File: config.mk
export PLATFORM = ihp-sg13g2
export DESIGN_NAME = driver_button_array
export DESIGN_NICKNAME = d
export VERILOG_FILES = /design/src/rtl/driver_button_array.sv
export SDC_FILE = /design/constraint.sdc
export NUM_CORES = 1
export LEC_CHECK = 0
export ABC_CLOCK_PERIOD_IN_PS = 1100
export BUFFER_PORTS_ARGS = -buffer_cell sg13g2_buf_2
export CAP_MARGIN = 20
export CORE_MARGIN = 18
export CORE_UTILIZATION = 40
export DETAILED_ROUTE_END_ITERATION = 10
export PLACE_DENSITY = 0.62
export SYNTH_ARGS = -nofsm -noshare
export SYNTH_HDL_FRONTEND = slang
export SYNTH_SLANG_ARGS = --single-unit
File: constraint.sdc
create_clock -name aclk -period 1.1 [get_ports aclk]
set_input_delay 0.055 -clock aclk [delete_from_list [all_inputs] [get_ports aclk]]
set_output_delay 0.055 -clock aclk [all_outputs]
set_load 0.05 [all_outputs]
File: src/rtl/driver_button_array.sv
// Synchronises, polarity-normalises and debounces a bank of buttons; emits press/release/long pulses.
// Latency: P_SYNC_STAGES cycles pin->button_signal; filtered/events follow P_DEBOUNCE_TICKS ticks later.
// Backpressure: none; pulses are one-cycle strobes that the consumer must sample every clock.
module driver_button_array #(
    parameter int   P_CHANNELS            = 4,
    parameter logic P_BUTTON_ACTIVE_LEVEL = 1'b0,
    parameter int   P_SYNC_STAGES         = 2,
    parameter int   P_DEBOUNCE_TICKS      = 4,
    parameter int   P_LONG_TICKS          = 100
) (
    input  logic                  aclk,
    input  logic                  reset,
    input  logic                  en,
    input  logic                  tick,
    input  logic [P_CHANNELS-1:0] gpio_button,
    output logic [P_CHANNELS-1:0] button_signal,
    output logic [P_CHANNELS-1:0] button_filtered,
    output logic [P_CHANNELS-1:0] button_press,
    output logic [P_CHANNELS-1:0] button_release,
    output logic [P_CHANNELS-1:0] button_long
);

    localparam int CNT_MAX = (P_DEBOUNCE_TICKS > P_LONG_TICKS) ? P_DEBOUNCE_TICKS : P_LONG_TICKS;
    localparam int CW      = $clog2(CNT_MAX + 1);
    localparam logic [CW-1:0] DEB_LAST = CW'(P_DEBOUNCE_TICKS - 1);
    localparam logic [CW-1:0] LONG_MAX = CW'(P_LONG_TICKS);
    localparam bit LONG_EN = (P_LONG_TICKS != 0);
    localparam logic [P_CHANNELS-1:0] INACTIVE = {P_CHANNELS{~P_BUTTON_ACTIVE_LEVEL}};

    typedef enum logic [1:0] {IDLE, PRESS_DEB, PRESSED, RELEASE_DEB} state_t;

    logic [P_CHANNELS-1:0] sync_q [P_SYNC_STAGES];
    logic [1:0]            en_q;
    logic                  en_s;

    always_ff @(posedge aclk) begin
        if (reset) begin
            for (int s = 0; s < P_SYNC_STAGES; s++) begin
                sync_q[s] <= INACTIVE;
            end
            en_q <= 2'b00;
        end else begin
            sync_q[0] <= gpio_button;
            for (int s = 1; s < P_SYNC_STAGES; s++) begin
                sync_q[s] <= sync_q[s-1];
            end
            en_q <= {en_q[0], en};
        end
    end

    assign en_s          = en_q[1];
    assign button_signal = ~(sync_q[P_SYNC_STAGES-1] ^ {P_CHANNELS{P_BUTTON_ACTIVE_LEVEL}});

    for (genvar g = 0; g < P_CHANNELS; g++) begin : g_ch
        state_t        state_q, state_n;
        logic [CW-1:0] dcnt_q, dcnt_n;
        logic [CW-1:0] hcnt_q, hcnt_n;
        logic          long_done_q, long_done_n;
        logic          filt_q, press_q, rel_q, long_q;
        logic          filt_n, press_n, rel_n, long_n;
        logic          raw;

        assign raw = button_signal[g];

        always_comb begin
            state_n     = state_q;
            dcnt_n      = dcnt_q;
            hcnt_n      = hcnt_q;
            long_done_n = long_done_q;
            press_n     = 1'b0;
            rel_n       = 1'b0;
            long_n      = 1'b0;

            // Hold timer runs through release debounce so a bounce never restarts it.
            if ((state_q == PRESSED || state_q == RELEASE_DEB) && tick && hcnt_q != LONG_MAX) begin
                hcnt_n = hcnt_q + 1'b1;
                if (LONG_EN && !long_done_q && hcnt_n == LONG_MAX) begin
                    long_n      = 1'b1;
                    long_done_n = 1'b1;
                end
            end

            case (state_q)
                IDLE: begin
                    dcnt_n      = '0;
                    hcnt_n      = '0;
                    long_done_n = 1'b0;
                    if (raw) begin
                        state_n = PRESS_DEB;
                    end
                end
                PRESS_DEB: begin
                    if (!raw) begin
                        state_n = IDLE;
                    end else if (tick) begin
                        if (dcnt_q == DEB_LAST) begin
                            state_n     = PRESSED;
                            press_n     = 1'b1;
                            hcnt_n      = '0;
                            long_done_n = 1'b0;
                        end else begin
                            dcnt_n = dcnt_q + 1'b1;
                        end
                    end
                end
                PRESSED: begin
                    if (!raw) begin
                        state_n = RELEASE_DEB;
                        dcnt_n  = '0;
                    end
                end
                RELEASE_DEB: begin
                    if (raw) begin
                        state_n = PRESSED;
                    end else if (tick) begin
                        if (dcnt_q == DEB_LAST) begin
                            state_n = IDLE;
                            rel_n   = 1'b1;
                        end else begin
                            dcnt_n = dcnt_q + 1'b1;
                        end
                    end
                end
                default: state_n = IDLE;
            endcase

            if (!en_s) begin
                state_n     = IDLE;
                dcnt_n      = '0;
                hcnt_n      = '0;
                long_done_n = 1'b0;
                press_n     = 1'b0;
                rel_n       = 1'b0;
                long_n      = 1'b0;
            end

            filt_n = (state_n == PRESSED) || (state_n == RELEASE_DEB);
        end

        always_ff @(posedge aclk) begin
            if (reset) begin
                state_q     <= IDLE;
                dcnt_q      <= '0;
                hcnt_q      <= '0;
                long_done_q <= 1'b0;
                filt_q      <= 1'b0;
                press_q     <= 1'b0;
                rel_q       <= 1'b0;
                long_q      <= 1'b0;
            end else begin
                state_q     <= state_n;
                dcnt_q      <= dcnt_n;
                hcnt_q      <= hcnt_n;
                long_done_q <= long_done_n;
                filt_q      <= filt_n;
                press_q     <= press_n;
                rel_q       <= rel_n;
                long_q      <= long_n;
            end
        end

        assign button_filtered[g] = filt_q;
        assign button_press[g]    = press_q;
        assign button_release[g]  = rel_q;
        assign button_long[g]     = long_q;
    end

endmodule
== Word-level counts from Yosys, hierarchy flattened ==
Memory sizes are Yosys's and may differ from the RTL's.
Index checks and enable logic that the tools add are counted.

* $add $sub $neg: 8
* Eq/ne operators: 44
* Multiplexer cells: 125
* Bitwise logic cells: 20
* Reduce and logical (&&, ||, !) cells: 45

{| class="wikitable"
|+ Operators with widths
! cell !! count
|-
| 2-to-1 mux 7 bit || 36
|-
| one-hot mux 7 bit (4 select lines) || 4
|-
| 2-to-1 mux 2 bit || 36
|-
| adder 7 x 1 -> 7 bit, second input constant || 8
|-
| one-hot mux 7 bit (2 select lines) || 4
|-
| 2-to-1 mux 1 bit || 35
|-
| equality test 2 bit, second input constant || 16
|-
| one-hot mux 2 bit (4 select lines) || 4
|-
| OR reduction 4 bit || 8
|-
| equality test 7 x 2 -> 1 bit, second input constant || 4
|-
| equality test 7 bit, second input constant || 4
|-
| inequality test 7 bit, second input constant || 4
|-
| inequality test 2 bit, second input constant || 12
|-
| inverter 1 bit || 17
|-
| logical AND 1 bit || 12
|-
| AND reduction 3 bit || 4
|-
| OR reduction 3 bit || 4
|-
| equality test 2 x 1 -> 1 bit, second input constant || 4
|-
| logical NOT 2 bit || 4
|-
| logical OR 1 bit || 8
|-
| 2-to-1 mux 4 bit || 2
|-
| one-hot mux 1 bit (2 select lines) || 4
|-
| logical NOT 1 bit || 4
|-
| inverter 4 bit || 1
|-
| 2 further kinds || 3
|}

* Bits in registers: 86
* Bits in writable memories: 8
* Output and inout port bits: 20
* Logic and storage cells: 276
* Memories: 1

{| class="wikitable"
|+ Memories
! name !! words !! bits a word !! read ports !! clocked after memory_dff !! wr ports !! line !! source
|-
| sync_q || 2 || 4 || 2 || 0 || 2 || 32 || <nowiki>logic [P_CHANNELS-1:0] sync_q [P_SYNC_STAGES];</nowiki>
|}

== Logic depth before layout (Yosys ltp) ==
Gate-level depths: netlist of run 1.

* Depth in word-level cells: 9
* Mapped depth: 6
* Gate-level depth less buffers: 4

== Worst setup path before layout of run 1 ==
No wires, ideal clock.

* Path kind: flip-flop to flip-flop
* Start: memory sync_q[1][1], in the netlist sync_q[0][5]
* End: register g_ch[1].dcnt_q[2]
* Setup time: 122 ps
* Arrival: 837 ps
* Required time: 978 ps
* Path slack: 141 ps
* Cell stages (with the launch flop): 7
* Period minus slack after synthesis: 959 ps
* Cell sequence: dfrbpq_1 > buf_8 > xor2_1 > or2_1 > buf_8 > nor3_2 > mux2_1

{| class="wikitable"
|+ RTL lines
! what !! line !! source
|-
| from (decl) || 32 ||
|-
| to (signal assigned) || 152 || <nowiki>dcnt_q <= dcnt_n;</nowiki>
|-
| to (decl) || 56 || <nowiki>logic [CW-1:0] dcnt_q, dcnt_n;</nowiki>
|}

== Worst setup path after layout of run 1 ==
* Start: register g_ch[0].dcnt_q[2]
* End: register g_ch[0].state_q[1]

* Cells in the longest elaborated chain, start to end: 6
* Elaborated cells on any way between the ends: 9

{| class="wikitable"
|+ RTL lines
! what !! line !! source
|-
| from (decl) || 56 ||
|-
| from (signal assigned) || 152 ||
|-
| equality test 7 x 2 -> 1 bit (*) || 96, 116 ||
|-
| 2-to-1 mux 2 bit, on equally long branches || 116, 96 ||
|-
| 2-to-1 mux 2 bit, on equally long branches || 115, 95 ||
|-
| 2-to-1 mux 2 bit, on equally long branches || 113, 93 ||
|-
| one-hot mux 2 bit (4 select lines) (*) || 83 || <nowiki>case (state_q)</nowiki>
|-
| 2-to-1 mux 2 bit (*) || 127 || <nowiki>if (!en_s) begin</nowiki>
|-
| to (signal assigned) || 151 || <nowiki>state_q <= state_n;</nowiki>
|-
| to (decl) || 55 || <nowiki>state_t state_q, state_n;</nowiki>
|}

Mark *: on every way between the ends. The rest lies on a longest branch, timed or not.
A chain may end at the register's enable or synchronous reset.

==> flow_summary_export.csv, run 1 <==
group,metric,value,unit
critical_path,end_kind,"register",
grt,antenna_found_initial,0,
synthesis,ys_seq_area_share,49.1,%
synthesis,yosysWarnings,1,
drt,ant_nets,0,
critical_path,crit_arrival,1.23,ns
floorplan,taps,0,
drt,via_per_inst,5.61,
timing,setup_slack,0.0434,ns
timing,rsz0062_at_grt,"yes",
timing,clock_skew,0.0106,ns
grt,grt_pass1_vias,3834,
drt,wl,13800,um
timing,slew_viol_final,0,
clocking,h-tree-depth,4,
timing,fin_crit,1.06,ns
timing,max_freq,0.946,GHz
floorplan,rows,39,
drt,wl_per_cell,19.9,um
cells_and_area,drive_gt1_share,10.5,%
timing,hold_viol_final,0,
timing,period_share,96.1,%
synthesis,synthesis.area,0.00898,sq mm
synthesis,yosysTopAreaCell,"dfrbpq_1",
critical_path,worstSetupStartpointType,"register",
clocking,clockBufferDepth,2,
synthesis,synthCells,550,
place,dp_slack,0.0276,ns
timing,drv_fanout,1,
timing,timing.hold.ws,0.0491,ns
cells_and_area,mostFrequentLayoutCells,"tiehi, dfrbpq_1, nor2_1",
drt,initialDrtViolationCount,178,
clocking,cts_tree,"built",
place,routabilityCongestion,0.468,
cells_and_area,mostFrequentLayoutCell,"tiehi",
run_status,outcome,"finished with violations",
synthesis,yosysUniqueCellTypes,33,
place,io_buffers,27,
clocking,clk_pin_slew,0.03,ns
power_and_ir_drop,p_leak,758,nW
run,drv_cap,0,
floorplan,pin_count,28,
grt,track_usage,5.84,%
drt,firstDrtPassIters,4,
clocking,numCtsBuffers,17,
critical_path,timing_worst_setup_path_type,"reg -> reg",
floorplan,die_w,186,um
critical_path,cp.required,1.27,ns
power_and_ir_drop,power.density,727,mW/mm^2
min_path,hp-class,"in -> reg",
timing,setup_viol,0,
cells_and_area,nets,697,
synthesis,synth_top_area_share,49.1,%
cells_and_area,fillCellCount,1287,
synthesis,synth-seq-cells,90,
clocking,clock-root-buffer,"buf_8",
grt,grt_pass1_wl,23200,um
grt,grt_overflow_total,0,
floorplan,dieHeight,186,um
run_status,violations,"fanout limit",
synthesis,netlist_top_cells_area,"dfrbpq_1, nor2_1, mux2_1",
synthesis,synth_ff_type,"dfrbpq_1",
synthesis,avgSynthCellArea,16.3,sq um
drt,via_count,3891,
floorplan,core-area,0.0220,sq mm
place,dp_hpwl,10300,um
clocking,cts.sinks,90,
floorplan,start_util,40.8,%
power_and_ir_drop,peakVddDrop,8.88,mV
timing,tightest_slew,0.331,ns
grt,grt_max_degree,17,
cells_and_area,antenna_cells,0,
cells_and_area,area_growth,18.8,%
floorplan,die_area,0.0345,sq mm
clocking,clkLatencyLatePin,0.30,ns
drt,route.detailed.drc,0,
timing,relSlewSlack,86.8,%
critical_path,worstPathMaxFanout,4,
[registers in the layout, indices dropped and copies added, names as in the netlist]
name and flops:
en_q 2, g_ch.dcnt_q 28, g_ch.hcnt_q 28, g_ch.long_done_q 4, g_ch.long_q 4, g_ch.press_q 4, g_ch.rel_q 4, g_ch.state_q 8
sync_q 8
[cell usage after synthesis, types with 13 or more instances]
library cell	instances
nand2b_1	20
xor2_1	13
xnor2_1	13
mux2_1	18
nand2_1	37
or2_1	17
buf_1	27
nor3_1	33
nor2_1	55
buf_2	15
nand4_1	21
o21ai_1	21
nand3_1	22
a21oi_1	23
nor4_1	13
inv_1	27
and2_1	21
dfrbpq_1	90
[cell families (layout without fill, tap and decap cells)]
| kind of cell | Yosys count | after routing | share of synthesized area [%] |
|---|---|---|---|
| other cells | 1 | 90 | 0.0808 |
| mux | 18 | 18 | 3.64 |
| simple gates | 283 | 283 | 29.7 |
| buf+inv | 81 | 135 | 7.78 |
| compound gates | 51 | 51 | 5.54 |
| xor+xnor | 26 | 26 | 4.20 |
| flops | 90 | 90 | 49.1 |
[layer usage]
layer / routed length, um / part of all wire [%] / GRT usage [%]
Metal5: 0 / 0 / 0
Metal4: 227 / 1.6 / 0
Metal3: 5850 / 42 / 8.99
Metal2: 7710 / 56 / 15.0
[path summary, 6_finish.rpt]
| kind | cells past startpoint | start | endpoint | slack, ns |
|---|---|---|---|---|
| worst min-delay path | 4 | tick | g_ch[0].hcnt_q[0] | 0.05 |
| worst max-delay path | 5 | g_ch[0].dcnt_q[2] | g_ch[0].state_q[1] | 0.04 |
| worst max register to register | 5 | g_ch[0].dcnt_q[2] | g_ch[0].state_q[1] | 0.04 |
| worst min register to register | 1 | g_ch[2].long_done_q | g_ch[2].long_q | 0.26 |
[critical path, cell delays in order (launching register included)]
cell	delay [ns]
dfrbpq_1	0.19
or2_1	0.13
or4_1	0.25
buf_1	0.13
or3_1	0.16
a21oi_1	0.07
[where the power goes]
group	switching [mW]	internal, mW
sequential	0.00686	4.42
clock	0.998	2.19
combinational	0.0905	0.0438
[final cells by class]
type	instances	area [sq um]	share of cell area, %
clock buffers	17	749	7.03
clock inverters	6	32.7	0.306
inverters	27	147	1.38
multi-input cells	378	3900	36.6
flip-flops and latches	90	4410	41.4
tie cells	90	653	6.12
repair buffers	85	767	7.20
[timing repair]
action / 4_1_cts / 5_1_grt
setup buffers: 0 / 3
hold buffers: 5 / 0
setup endpoints to repair: 0 / 39
endpoints found under the hold margin: 5 / 0
gates resized for setup: 0 / 12
[stage by stage]
step | power [mW] | instance area [sq um] | util [%] | instances | TNS [ns]
3_3_place_gp | 4.59 | 9720 | 44.2 | 662 | 0
6_report | 7.75 | 10700 | 48.5 | 693 | 0
3_5_place_dp | 4.59 | 9720 | 44.2 | 662 | 0
2_1_floorplan | 4.56 | 9630 | - | 639 | 0
5_1_grt | 8.00 | 10700 | 48.5 | 693 | -0.00999
4_1_cts | 7.84 | 10600 | 48.1 | 690 | 0
Power figures use the tool's default switching activity.
==> inputs of run 2 (changes only) <==
Settings changed: RECOVER_POWER from default to 50, SKIP_LAST_GASP from default to 1.
==> flow_summary_export.csv, run 2 (same netlist as run 1, synthesis figures left out) <==
group,metric,value,unit
floorplan,die_w,186,um
clocking,clock-root-buffer,"buf_8",
critical_path,cp.required,1.27,ns
timing,setup_viol,0,
drt,route.detailed.drc,0,
floorplan,rows,39,
drt,firstDrtPassIters,4,
timing,rsz0062_at_grt,"yes",
floorplan,dieHeight,186,um
run_status,outcome,"finished with violations",
grt,track_usage,5.84,%
cells_and_area,final_cells,693,
power_and_ir_drop,power.density,730,mW/mm^2
timing,relSlewSlack,86.2,%
place,dp_hpwl,10300,um
timing,drv_fanout,1,
timing,max_freq,0.948,GHz
cells_and_area,final_util,48.2,%
cells_and_area,top_regs,"g_ch.dcnt_q (28), g_ch.hcnt_q (28)",
grt,grt_max_degree,17,
cells_and_area,mostFrequentLayoutCells,"tiehi, dfrbpq_1, buf_1",
clocking,cts_tree,"built",
grt,grt_overflow_total,0,
floorplan,core-area,0.0220,sq mm
critical_path,rrSetupSlack,0.05,ns
timing,timing.hold.ws,0.0487,ns
critical_path,timing_worst_setup_path_type,"reg -> reg",
floorplan,taps,0,
floorplan,pin_count,28,
place,dpl.cell_count,662,
grt,grt_pass1_wl,23200,um
grt,grt_pass1_vias,3834,
timing,hold_viol_final,0,
place,dp_slack,0.0276,ns
timing,setup_slack,0.0451,ns
clocking,clockBufferDepth,2,
timing,tightest_slew,0.346,ns
drt,wl_per_cell,19.9,um
clocking,cts.sinks,90,
timing,clock_skew,0.0102,ns
drt,via_count,3887,
clocking,clkLatencyLatePin,0.30,ns
critical_path,end_kind,"register",
cells_and_area,antenna_cells,0,
place,routabilityCongestion,0.468,
cells_and_area,nets,697,
power_and_ir_drop,p_leak,759,nW
drt,via_per_inst,5.61,
timing,slew_viol_final,0,
grt,antenna_found_initial,0,
floorplan,die_area,0.0345,sq mm
clocking,h-tree-depth,4,
critical_path,crit_arrival,1.23,ns
place,io_buffers,27,
drt,wl,13800,um
floorplan,start_util,40.8,%
critical_path,worstSetupStartpointType,"register",
run_status,violations,"fanout limit",
drt,ant_nets,0,
cells_and_area,drive_gt1_share,7.65,%
min_path,hp-class,"in -> reg",
critical_path,worstPathMaxFanout,4,
timing,period_share,95.9,%
cells_and_area,mostFrequentLayoutCell,"tiehi",
power_and_ir_drop,peakVddDrop,8.88,mV
cells_and_area,area_growth,18.2,%
timing,fin_crit,1.05,ns
drt,initialDrtViolationCount,181,
clocking,numCtsBuffers,17,
run,drv_cap,0,
clocking,clk_pin_slew,0.03,ns
-- run 2: layout make-up --
type / instances / area, sq um
fill: 1291 / 11400
tie: 90 / 653
clock buffer: 17 / 749
multi-input combinational: 378 / 3890
timing repair buffer: 85 / 737
clock inverter: 6 / 32.7
sequential: 90 / 4410
inverter: 27 / 147
-- run 2: routing by layer --
| layer | track usage [%] | wire (um) |
|---|---|---|
| Metal4 | 0 | 257 |
| Metal3 | 8.99 | 5820 |
| Metal2 | 15.0 | 7690 |
| Metal5 | 0 | 0 |
-- run 2: worst paths after layout --
path | startpoint | endpoint | cells after the start
setup reg to reg | g_ch[0].dcnt_q[2] | g_ch[0].state_q[1] | 5
hold / removal | tick | g_ch[0].hcnt_q[0] | 4
hold reg to reg | g_ch[2].long_done_q | g_ch[2].long_q | 1
setup / recovery | g_ch[0].dcnt_q[2] | g_ch[0].state_q[1] | 5
-- run 2: critical path, stage by stage, from the launching register on --
cell	delay, ns
dfrbpq_1	0.19
or2_1	0.13
or4_1	0.25
buf_1	0.12
or3_1	0.16
a21oi_1	0.07
-- run 2: report_power, final --
| part | total, mW | switching [mW] | internal, mW |
|---|---|---|---|
| sequential | 4.43 | 0.00682 | 4.42 |
| clock | 3.19 | 0.998 | 2.19 |
| combinational | 0.133 | 0.0902 | 0.0432 |
-- run 2: timing repair --
item	in CTS	in global routing
setup buffers	0	3
endpoints found under the setup margin	0	39
hold buffers	5	0
resized for setup	0	11
endpoints found under the hold margin	5	0
-- run 2: through the flow --
| step | power, mW | setup TNS (ns) | area, sq um |
|---|---|---|---|
| finish | 7.75 | 0 | 10600 |
| global route | 8.00 | -0.0322 | 10600 |
| CTS | 7.84 | 0 | 10600 |
| global placement | 4.59 | 0 | 9720 |
| detailed placement | 4.59 | 0 | 9720 |
| floorplan | 4.56 | 0 | 9630 |
==> inputs of run 3 (changes only) <==
Settings changed: PLACE_DENSITY 0.62 to 0.56.
==> flow_summary_export.csv, run 3 (same netlist as run 1, synthesis figures left out) <==
group,metric,value,unit
clocking,clock-root-buffer,"buf_8",
cells_and_area,drive_gt1_share,8.54,%
power_and_ir_drop,p_clk_share,41.3,%
place,dp_slack,0.0223,ns
timing,rsz0062_at_grt,"yes",
clocking,clk_pin_slew,0.03,ns
timing,relSlewSlack,89.7,%
run_status,violations,"fanout limit",
power_and_ir_drop,power,7.78,mW
clocking,h-tree-depth,4,
grt,grt_max_degree,17,
drt,metal4_length,152,um
drt,via_count,3838,
timing,clock_skew,0.00381,ns
drt,metal3_length,6210,um
critical_path,cp_num_buf_inv,1,
floorplan,rows,39,
place,routabilityCongestion,0.469,
min_path,hp-class,"in -> reg",
grt,antenna_found_initial,0,
critical_path,worstPathMaxFanout,7,
cells_and_area,final_util,48.4,%
critical_path,startpoint,"g_ch[0].dcnt_q[0]",
timing,drv_fanout,1,
power_and_ir_drop,combPwrFrac,1.8,%
power_and_ir_drop,p_leak,752,nW
cells_and_area,area_growth,18.7,%
critical_path,crit_end,"g_ch[0].state_q[1]",
clocking,numCtsBuffers,17,
critical_path,cpMaxStageDelayCell,"or4_1",
floorplan,die_area,0.0345,sq mm
critical_path,timing_worst_setup_path_type,"reg -> reg",
timing,max_freq,0.948,GHz
drt,wl,13900,um
clocking,cts_tree,"built",
timing,fin_crit,1.06,ns
cells_and_area,mostFrequentLayoutCell,"tiehi",
floorplan,dieHeight,186,um
power_and_ir_drop,seqPwrFrac,56.9,%
drt,wl_per_cell,20.2,um
cells_and_area,nets,695,
place,dpl.cell_count,655,
critical_path,max_stage_delay,0.24,ns
power_and_ir_drop,intPower,6.66,mW
critical_path,worstSetupStartpointType,"register",
drt,wl_metal2,7580,um
clocking,clockBufferDepth,2,
drt,firstDrtPassIters,4,
floorplan,pin_count,28,
drt,route.detailed.drc,0,
cells_and_area,fillCellCount,1323,
critical_path,end_kind,"register",
power_and_ir_drop,p_switching,1.12,mW
critical_path,path_cells,"nand2_1 > or4_1 > buf_2 > or3_1 > a21oi_1",
clocking,clkLatencyLatePin,0.30,ns
critical_path,cp.required,1.27,ns
critical_path,r2r_start,"g_ch[0].dcnt_q[0]",
floorplan,taps,0,
grt,track_usage,5.92,%
critical_path,rrSetupSlack,0.04,ns
drt,via_per_inst,5.55,
cells_and_area,antenna_cells,0,
place,io_buffers,27,
run,drv_cap,0,
timing,hold_viol_final,0,
power_and_ir_drop,peakVddDrop,9.52,mV
place,dp_hpwl,10300,um
clocking,cts.sinks,90,
floorplan,start_util,40.8,%
drt,initialDrtViolationCount,221,
grt,grt_pass1_wl,23700,um
critical_path,worstReg2RegEnd,"g_ch[0].state_q[1]",
timing,tightest_slew,0.257,ns
critical_path,cp_num_cells,5,
grt,grt_pass1_vias,3957,
timing,setup_viol,0,
cells_and_area,final_cells,691,
critical_path,crit_arrival,1.23,ns
power_and_ir_drop,swShare,14.4,%
grt,grt_overflow_total,0,
drt,ant_nets,0,
timing,setup_slack,0.0447,ns
timing,period_share,95.9,%
critical_path,crit_family,"simple AND/OR/NAND/NOR gates",
cells_and_area,mostFrequentLayoutCells,"tiehi, dfrbpq_1, nor2_1",
power_and_ir_drop,power.density,730,mW/mm^2
cells_and_area,top_regs,"g_ch.dcnt_q (28), g_ch.hcnt_q (28)",
run_status,outcome,"finished with violations",
critical_path,reg2regPathDepth,5,
timing,slew_viol_final,0,
floorplan,die_w,186,um
floorplan,core-area,0.0220,sq mm
run 3: changes by cell type in the layout (fill, tap and decap cells not counted):
cell	previous run	this run
a21oi_1	22	21
a21oi_2	4	5
buf_1	61	53
buf_2	15	18
buf_8	3	4
dfrbpq_1	88	86
dfrbpq_2	2	4
dlygate4sd3_1	5	7
nand2_1	37	38
nand2_2	1	0
nor3_1	31	33
nor3_2	6	4
nor4_1	13	11
nor4_2	3	5
run 3: worst min-delay path by stage:
stage,from,endpoint,slack (ns),cells after the start
2_1_floorplan,en,en_q[0],0.15,1
3_3_place_gp,en,en_q[0],0.22,2
3_5_place_dp,en,en_q[0],0.21,2
4_1_cts,tick,g_ch[3].press_q,0.12,4
5_1_grt,tick,g_ch[3].press_q,0.14,4
6_report,tick,g_ch[3].press_q,0.12,4
run 3: area by class of cell:
| class | count | area, sq um | share of cell area (%) |
|---|---|---|---|
| tie | 90 | 653 | 6.13 |
| clock inverter | 6 | 32.7 | 0.306 |
| timing repair buffer | 83 | 762 | 7.15 |
| inverter | 27 | 147 | 1.38 |
| multi-input combinational | 378 | 3900 | 36.6 |
| clock buffer | 17 | 749 | 7.03 |
| sequential | 90 | 4420 | 41.4 |
run 3: routing by layer:
| layer | vias up | GRT usage (%) | share of wire [%] |
|---|---|---|---|
| Metal1 | 2111 | - | - |
| Metal2 | 1689 | 14.6 | 54 |
| Metal3 | 38 | 9.58 | 45 |
| Metal4 | 0 | 0 | 1.1 |
| Metal5 | - | 0 | 0 |
run 3: tightest hold or removal path: stages:
cell and delay, ns:
buf_2 0.12, buf_8 0.11, nand2_1 0.05, nor4_1 0.04
run 3: power by group through the flow:
stage | Clock (mW) | Combinational [mW] | Sequential, mW
after CTS | 3.30 | 0.135 | 4.43
after floorplan | 0 | 0.0940 | 4.46
after detailed placement | 0 | 0.119 | 4.47
after global routing | 3.43 | 0.156 | 4.43
final | 3.22 | 0.137 | 4.43
after global placement | 0 | 0.119 | 4.47
run 3: timing repair:
action,CTS,global route
setup buffers,0,6
hold endpoints to repair,6,0
setup endpoints to repair,0,36
hold buffers,7,0
gates resized for setup,0,11
run 3: through the flow:
stage	setup TNS (ns)	hold WS [ns]	area [sq um]
final	0	0.125	10700
after global placement	0	0.218	9700
after CTS	0	0.120	10600
after floorplan	0	0.145	9630
after detailed placement	0	0.212	9700
after global routing	-0.475	0.141	10700
